**src/rtl/decoder_session_ctrl_if.sv**
```systemverilog
// Handshake bundle between a session source and the decoder session controller.
// The master drives the user/function codes and command pulses; the slave
// returns the latched decoder codes and the status flags.
interface decoder_session_ctrl_if;
    logic [2:0] User;
    logic [2:0] Func;
    logic       Login;
    logic       Request;
    logic       Logout;
    logic [2:0] UserOut;
    logic [2:0] FuncOut;
    logic       Enable;
    logic       Denied;
    logic       SessionOpen;
    logic [1:0] State;

    modport master (
        output User, Func, Login, Request, Logout,
        input  UserOut, FuncOut, Enable, Denied, SessionOpen, State
    );

    modport slave (
        input  User, Func, Login, Request, Logout,
        output UserOut, FuncOut, Enable, Denied, SessionOpen, State
    );
endinterface

```
**src/rtl/decoder_session_ctrl.sv**
```systemverilog
// Decoder session controller: a user logs in, requests functions that are
// enabled for a fixed hold window, and illegal logins/requests raise Denied
// for a fixed window before returning to the state they came from.
module decoder_session_ctrl #(
    parameter int HOLD_CYCLES = 8,
    parameter int DENY_CYCLES = 4
) (
    input  logic                         Clock,
    input  logic                         Reset,
    decoder_session_ctrl_if.slave        bus
);

    localparam logic [1:0] IDLE    = 2'b00;
    localparam logic [1:0] SESSION = 2'b01;
    localparam logic [1:0] ACTIVE  = 2'b10;
    localparam logic [1:0] DENIED  = 2'b11;

    localparam logic [7:0] HOLD_LOAD = 8'(HOLD_CYCLES - 1);
    localparam logic [7:0] DENY_LOAD = 8'(DENY_CYCLES - 1);

    logic [1:0] state_q, state_nx;
    logic [1:0] ret_q, ret_nx;
    logic [2:0] user_q, user_nx;
    logic [2:0] func_q, func_nx;
    logic [7:0] cnt_q, cnt_nx;
    logic       enable_q, denied_q, open_q;

    function automatic logic user_valid(input logic [2:0] u);
        return (u == 3'b101) || (u == 3'b011) || (u == 3'b001) || (u == 3'b110);
    endfunction

    // Access table: which functions each valid user may activate.
    function automatic logic func_permitted(input logic [2:0] u, input logic [2:0] f);
        logic ok;
        ok = 1'b0;
        case (u)
            3'b101:  ok = (f != 3'b000);
            3'b011:  ok = (f == 3'b001) || (f == 3'b010) || (f == 3'b011) ||
                          (f == 3'b100) || (f == 3'b110);
            3'b001:  ok = (f == 3'b001) || (f == 3'b011) || (f == 3'b100) ||
                          (f == 3'b110);
            3'b110:  ok = (f == 3'b001) || (f == 3'b110);
            default: ok = 1'b0;
        endcase
        return ok;
    endfunction

    // Next-state logic; one shared counter times both the hold and deny windows.
    always_comb begin
        state_nx = state_q;
        ret_nx   = ret_q;
        user_nx  = user_q;
        func_nx  = func_q;
        cnt_nx   = cnt_q;
        case (state_q)
            IDLE: begin
                if (bus.Login) begin
                    if (user_valid(bus.User)) begin
                        user_nx  = bus.User;
                        state_nx = SESSION;
                    end else begin
                        user_nx  = 3'b000;
                        ret_nx   = IDLE;
                        cnt_nx   = DENY_LOAD;
                        state_nx = DENIED;
                    end
                end
            end
            SESSION: begin
                if (bus.Logout) begin
                    user_nx  = 3'b000;
                    func_nx  = 3'b000;
                    state_nx = IDLE;
                end else if (bus.Request) begin
                    if (func_permitted(user_q, bus.Func)) begin
                        func_nx  = bus.Func;
                        cnt_nx   = HOLD_LOAD;
                        state_nx = ACTIVE;
                    end else begin
                        func_nx  = 3'b000;
                        ret_nx   = SESSION;
                        cnt_nx   = DENY_LOAD;
                        state_nx = DENIED;
                    end
                end
            end
            ACTIVE: begin
                if (bus.Logout) begin
                    user_nx  = 3'b000;
                    func_nx  = 3'b000;
                    cnt_nx   = 8'd0;
                    state_nx = IDLE;
                end else if (cnt_q == 8'd0) begin
                    func_nx  = 3'b000;
                    state_nx = SESSION;
                end else begin
                    cnt_nx = cnt_q - 8'd1;
                end
            end
            default: begin
                // A logout here only redirects the return; the window still runs out.
                if (bus.Logout) begin
                    ret_nx  = IDLE;
                    user_nx = 3'b000;
                end
                if (cnt_q == 8'd0) begin
                    state_nx = ret_nx;
                end else begin
                    cnt_nx = cnt_q - 8'd1;
                end
            end
        endcase
    end

    // State and output registers; flags are registered from the next state.
    always_ff @(posedge Clock) begin
        if (Reset) begin
            state_q  <= IDLE;
            ret_q    <= IDLE;
            user_q   <= 3'b000;
            func_q   <= 3'b000;
            cnt_q    <= 8'd0;
            enable_q <= 1'b0;
            denied_q <= 1'b0;
            open_q   <= 1'b0;
        end else begin
            state_q  <= state_nx;
            ret_q    <= ret_nx;
            user_q   <= user_nx;
            func_q   <= func_nx;
            cnt_q    <= cnt_nx;
            enable_q <= (state_nx == ACTIVE);
            denied_q <= (state_nx == DENIED);
            open_q   <= (state_nx == SESSION) || (state_nx == ACTIVE) ||
                        ((state_nx == DENIED) && (ret_nx == SESSION));
        end
    end

    assign bus.UserOut     = user_q;
    assign bus.FuncOut     = func_q;
    assign bus.Enable      = enable_q;
    assign bus.Denied      = denied_q;
    assign bus.SessionOpen = open_q;
    assign bus.State       = state_q;

endmodule

```
**src/flat_wrapper.sv**
```systemverilog
// flat-port wrapper written by rule: the top's interface ports become plain ports
module decoder_session_ctrl_flat 
#(
    parameter int HOLD_CYCLES = 8,
    parameter int DENY_CYCLES = 4
)
  (Clock, Reset, bus_User, bus_Func, bus_Login, bus_Request, bus_Logout, bus_UserOut, bus_FuncOut, bus_Enable, bus_Denied, bus_SessionOpen, bus_State);
  decoder_session_ctrl_if bus_i ();
  input  logic Clock;
  input  logic Reset;
  input wire logic [$bits(bus_i.User)-1:0] bus_User;
  input wire logic [$bits(bus_i.Func)-1:0] bus_Func;
  input wire logic [$bits(bus_i.Login)-1:0] bus_Login;
  input wire logic [$bits(bus_i.Request)-1:0] bus_Request;
  input wire logic [$bits(bus_i.Logout)-1:0] bus_Logout;
  output wire logic [$bits(bus_i.UserOut)-1:0] bus_UserOut;
  output wire logic [$bits(bus_i.FuncOut)-1:0] bus_FuncOut;
  output wire logic [$bits(bus_i.Enable)-1:0] bus_Enable;
  output wire logic [$bits(bus_i.Denied)-1:0] bus_Denied;
  output wire logic [$bits(bus_i.SessionOpen)-1:0] bus_SessionOpen;
  output wire logic [$bits(bus_i.State)-1:0] bus_State;
  assign bus_i.User = bus_User;
  assign bus_i.Func = bus_Func;
  assign bus_i.Login = bus_Login;
  assign bus_i.Request = bus_Request;
  assign bus_i.Logout = bus_Logout;
  assign bus_UserOut = bus_i.UserOut;
  assign bus_FuncOut = bus_i.FuncOut;
  assign bus_Enable = bus_i.Enable;
  assign bus_Denied = bus_i.Denied;
  assign bus_SessionOpen = bus_i.SessionOpen;
  assign bus_State = bus_i.State;
  decoder_session_ctrl #(.HOLD_CYCLES(HOLD_CYCLES), .DENY_CYCLES(DENY_CYCLES)) u_core (.Clock(Clock), .Reset(Reset), .bus(bus_i));
endmodule
```
**config.mk**
```make
export PLATFORM = asap7
export DESIGN_NAME = decoder_session_ctrl_flat
export DESIGN_NICKNAME = d
export VERILOG_FILES = /design/src/rtl/decoder_session_ctrl_if.sv /design/src/rtl/decoder_session_ctrl.sv /design/src/flat_wrapper.sv
export SDC_FILE = /design/constraint.sdc
export NUM_CORES = 1
export LEC_CHECK = 0
export BUFFER_PORTS_ARGS = -buffer_cell BUFx2_ASAP7_75t_R
export CAP_MARGIN = 20
export CORE_ASPECT_RATIO = 1.25
export CORE_MARGIN = 1
export CORE_UTILIZATION = 52
export CORNER = WC
export DETAILED_ROUTE_END_ITERATION = 10
export PLACE_DENSITY_LB_ADDON = 0.12
export SETUP_SLACK_MARGIN = 20.0
export SYNTH_ARGS = -nofsm -noshare
export SYNTH_HDL_FRONTEND = slang
export SYNTH_SLANG_ARGS = --single-unit
```
**constraint.sdc**
```tcl
# times in ps, capacitances in fF
create_clock -name Clock -period 368 [get_ports Clock]
set_input_delay 55.2 -clock Clock [delete_from_list [all_inputs] [get_ports Clock]]
set_output_delay 55.2 -clock Clock [all_outputs]
set_load 3 [all_outputs]
```
== After elaboration in Yosys (flattened, before gate mapping) ==
Cells that the tools add are included.
Word-level totals
  register bits: 21
  bits of input ports: 11
  output and inout port bits: 11
Cells by class
  add/sub/neg operators: 1
  equal/unequal tests: 25
  mux-type cells: 38
  reduce and logical (&&, ||, !) cells: 22
Operator list (number)
  $mux W8: 6
  $mux W3: 10
  $mux W2: 13
  $pmux W8 S3: 1
  $eq A3 B3 Y1 const B: 6
  $logic_or A1 B1 Y1: 13
  $eq A3 B2 Y1 const B: 4
  $pmux W2 S3: 2
  $eq A3 B1 Y1 const B: 3
  $logic_not A8 Y1: 1
  $ne A2 B2 Y1 const B: 4
  $sub A8 B1 Y8 const B: 1
  $eq A2 B1 Y1 const B: 3
  $eq A2 B2 Y1 const B: 3
  $pmux W3 S2: 1
  $mux W1: 4
  $pmux W1 S4: 1
  $reduce_and A4 Y1: 1
  $reduce_bool A2 Y1: 2
  $ne A3 B2 Y1 const B: 1
  $ne A3 B3 Y1 const B: 1
  $reduce_and A3 Y1: 1
  $reduce_bool A3 Y1: 1
  $logic_not A2 Y1: 1
  2 further kinds: 2

== Logic depth before layout (Yosys ltp) ==
  depth in word-level cells: 16
  depth in mapped cells: 7
  depth with buffers taken out: 6

== Least setup slack after synthesis ==
No wires, ideal clock.
  path kind: register to register
  start: register u_core.user_q[2] (netlist: u_core.bus.UserOut[2])
  end: register u_core.open_q (netlist: u_core.bus.SessionOpen)
  library setup time: 28.2 ps
  arrival: 387.7 ps
  path slack: -47.9 ps
  stages on the path, launching flop included: 7
  path buffers: 0
  period minus slack after synthesis: 415.9 ps
  cell sequence: DFFHQNx1 -> INVx1 -> OA21x2 -> AO221x2 -> AND4x2 -> OA31x2 -> OA21x2
Between the ends
  cells in the longest elaborated chain, start to end: 12
  elaborated cells on any way between the ends: 23
  classes of those cells: eq/ne (8); mux (12); reduce/logical (3)
Ends and longest elaborated chain
  from (decl): RTL line decoder_session_ctrl.sv:23  | logic [2:0] user_q, user_nx;
  from (signal assigned): RTL line decoder_session_ctrl.sv:129  | user_q <= user_nx;
  $eq A3 B3 Y1 (tied with other cells): RTL line decoder_session_ctrl.sv:36  | case (u)
  $pmux W1 S4 (*): RTL line decoder_session_ctrl.sv:36
  $mux W1 (*): RTL line decoder_session_ctrl.sv:74  | end else if (bus.Request) begin
  $mux W1 (*): RTL line decoder_session_ctrl.sv:70  | if (bus.Logout) begin
  $mux W1 (*): RTL line decoder_session_ctrl.sv:55  | case (state_q)
  $mux W1 / $mux W2 (equally long branches): RTL line decoder_session_ctrl.sv:75  | if (func_permitted(user_q, bus.Func)) begin
  $mux W2: RTL line decoder_session_ctrl.sv:74
  $mux W2: RTL line decoder_session_ctrl.sv:70
  $pmux W2 S3: RTL line decoder_session_ctrl.sv:55
  $eq A2 B1 Y1 (tied with other cells): RTL line decoder_session_ctrl.sv:134  | open_q <= (state_nx == SESSION) || (state_nx == ACTIVE) ||
  $logic_or A1 B1 Y1 / $logic_and A1 B1 Y1 (equally long branches): RTL line decoder_session_ctrl.sv:134, decoder_session_ctrl.sv:135
  $logic_or A1 B1 Y1 (*): RTL line decoder_session_ctrl.sv:134
  to (signal assigned): RTL line decoder_session_ctrl.sv:134
  to (decl): RTL line decoder_session_ctrl.sv:26  | logic enable_q, denied_q, open_q;
Mark *: on every way between the ends. The rest lies on a longest branch, timed or not. The select of a mux whose other input is x is not followed.
A chain may end at the register's enable or synchronous reset.

== Worst setup path in the final report ==
  start: register u_core.user_q[0] (netlist: u_core.bus.UserOut[0])
  end: register u_core.open_q (netlist: u_core.bus.SessionOpen)
Same word-level chain as after synthesis.

==> qor.yml <==
crit_arrival_ps: 461
worstSetupPathType: "flop to flop"
p_per_area_nw_per_um2: 6150
hold_viol: 0
drtIter0Drc: 26
r2r_cells: 6
power_leakage_nw: 404
clk_latency_ps: 73
rsz0062_at_grt: "yes"
seq_area_frac_synth_pct: 29.5
path_delay_family: "compound AO/OA/AOI/OAI gates"
nets: 249
grt_usage_pct: 8.52
drc: 0
ys_types: 36
min_path_type: "primary input to flop"
hold_end: "u_core.ret_q[1]"
r2r-end: "u_core.bus.SessionOpen"
cts_tree: "built"
required_ps: 423
grt_start_max_net_pins: 14
setup_violations: 12
r2r-start: "u_core.bus.UserOut[0]"
finalCritPeriodShare_pct: 110
ir_drop_mv: 5.52
ioPinCount: 22
die_area_um2: 69.4
crit_top_cell: "OA21x2"
die_h_um: 9.07
coreArea_um2: 37.9
ys_ff_latch: 21
drtAntennaViolNets: 0
slowest_delay_ps: 110
status: "finished, violations left"
cts_root_buf: "BUFx2"
worst_slack_ps: -38.6
grt_pass1_vias: 1749
cp_slowest_cell: "DFFHQNx1"
worstMarginPinSlew_ps: 122
avgSynthCellArea_um2: 0.122
firstDrtPassIters: 2
start_kind: "flop"
path_cells: "BUFx3, OA21x2, AO221x2, AND4x2, OA31x2, OA21x2"
syn_nets: 181
path_buf_inv: 1
min_from: "Reset"
finalMaxSlewViolations: 0
fin_worst_skew_ps: 8.60
via_per_inst: 6.14
finalHoldWorstSlack_ps: 38.3
antenna_cells: 0
vias: 1763
fmax_mhz: 2460
cts_max_level: 1
dp_hpwl_um: 351
syn_area_um2: 20.8
cts.path.max_buffers: 2
violations: "setup timing"
io_buffers: 21
maxCapViolCount: 0
maxSlewHeadroom_pct: 61.9
clkSinkCount: 21
numCtsBuffers: 3
start_util_pct: 54.8
worst-path-max-fanout: 6
globalRoute.totalOverflow: 0
die_width_um: 7.66
yosysWarnings: 1
place_ws_ps: -34.5
r2r_setup_slack_ps: -39
clk_pin_slew_ps: 63
drive_gt1_share_pct: 54.4
rows: 25
syn_to_final_growth_pct: 36.5
wl_per_cell_um: 1.60
gp_congestion: 0.486
critPathCaptureType: "flop"
wl_um: 459
grt_pass1_wl_um: 767
whs_path_depth: 3
synth_cells: 170
min_period_ps: 407
[kinds of logic after synthesis]
group,synth area share [%]
AND/OR/NAND/NOR,29.7
AO/OA/AOI/OAI,31.1
buffers and inverters,8.27
flip-flops,29.5
XOR/XNOR,1.54
[worst max path at each step]
| stage | from | to | slack, ps | cells past startpoint |
|---|---|---|---|---|
| finish | u_core.bus.UserOut[0] | u_core.bus.SessionOpen | -39 | 6 |
| global route | u_core.bus.UserOut[0] | u_core.bus.SessionOpen | -48 | 6 |
| CTS | u_core.bus.UserOut[0] | u_core.bus.SessionOpen | -40 | 6 |
| detailed placement | u_core.bus.UserOut[0] | u_core.bus.SessionOpen | -34 | 6 |
| global placement | u_core.bus.UserOut[0] | u_core.bus.SessionOpen | -28 | 6 |
| floorplan | u_core.cnt_q[1] | u_core.bus.SessionOpen | -40 | 6 |
[Yosys cell counts (all sizes together)]
cell type  count  area, um2
OA211          5      0.583
DFFHQN        21       6.12
AOI21          8      0.933
AO221          1      0.160
AO31           3      0.700
OA21          11       1.12
OR2            5      0.467
NAND3          1      0.160
AND4           4      0.423
XOR2           1      0.160
AO21          18       1.57
OA22           1      0.146
NAND2         10      0.875
OAI22          2      0.292
BUF            9      0.729
NOR2          11      0.962
OR4            5      0.525
OAI21          3      0.350
NOR3           1      0.160
AOI211         1      0.175
AND5           4      0.642
OA31           1      0.219
AOI221         1      0.204
AND2          10      0.875
INV           21      0.991
AND3           7      0.729
OR3            4      0.350
XNOR2          1      0.160
[sequential cells by signal (all words and copies together) (netlist names)]
| name | cells |
|---|---|
| u_core.bus.Denied | 1 |
| u_core.bus.Enable | 1 |
| u_core.bus.FuncOut | 3 |
| u_core.bus.SessionOpen | 1 |
| u_core.bus.State | 2 |
| u_core.bus.UserOut | 3 |
| u_core.cnt_q | 8 |
| u_core.ret_q | 2 |
[report_power, final]
group / switching [W] / total [W] / internal, W
clock network: 0.0000176 / 0.0000455 / 0.0000279
registers: 0.00000270 / 0.0000612 / 0.0000585
logic: 0.0000333 / 0.0000679 / 0.0000343
[placed cells by master (no fill, tap or decap), types with 2 or more instances in the layout]
master | synthesis | routed
AND2x2 | 10 | 10
AND3x1 | 6 | 6
AND4x1 | 3 | 3
AND5x1 | 3 | 3
AO21x1 | 18 | 15
AO21x2 | 0 | 3
AO31x2 | 3 | 3
AOI21x1 | 8 | 8
BUFx2 | 8 | 55
BUFx3 | 0 | 13
BUFx6f | 1 | 7
DFFHQNx1 | 21 | 21
INVx1 | 18 | 16
INVx2 | 2 | 3
NAND2x1 | 10 | 9
NOR2x1 | 11 | 10
OA211x2 | 5 | 5
OA21x2 | 11 | 11
OAI21x1 | 3 | 3
OAI22x1 | 2 | 2
OR2x2 | 4 | 4
OR3x1 | 4 | 4
OR4x1 | 4 | 4
[stage by stage]
stage	util [%]	cell area (um2)	total power (W)	setup TNS, ps	cells
floorplan	-	20.8	0.000107	-121	170
global placement	68.8	26.1	0.000122	-107	271
detailed placement	68.8	26.1	0.000123	-156	271
global route	74.9	28.4	0.000179	-394	287
finish	74.9	28.4	0.000175	-264	287
CTS	73.8	28.0	0.000173	-179	284
[area by class of cell]
cell class | count | area [um2]
well taps | 50 | 1.46
fillers | 210 | 9.52
clock buffers | 4 | 0.656
repair buffers | 72 | 5.95
inverters | 21 | 1.04
multi-input cells | 119 | 13.2
flip-flops and latches | 21 | 6.12
[tightest hold or removal path, stage by stage]
cell and delay, ps:
BUFx2 21, BUFx2 46, AOI21x1 20
[what timing repair did]
item | CTS | global route
setup buffers | 10 | 5
endpoints found under the hold margin | 0 | 0
hold buffers | 0 | 0
gates resized for setup | 16 | 9
endpoints found under the setup margin | 21 | 22
gates cloned | 0 | 0
pin swaps | 14 | 8
[metal layers]
layer | wire [um] | vias to the layer above | GRT usage (%)
M7 | 0 | - | 0
M5 | 19 | 0 | 2.91
M3 | 252 | 81 | 19.6
M2 | 157 | 939 | 16.8
M6 | 0 | 0 | 0
M4 | 30 | 15 | 1.43
M1 | - | 728 | -
No activity file was read; power rests on OpenSTA's default activity.
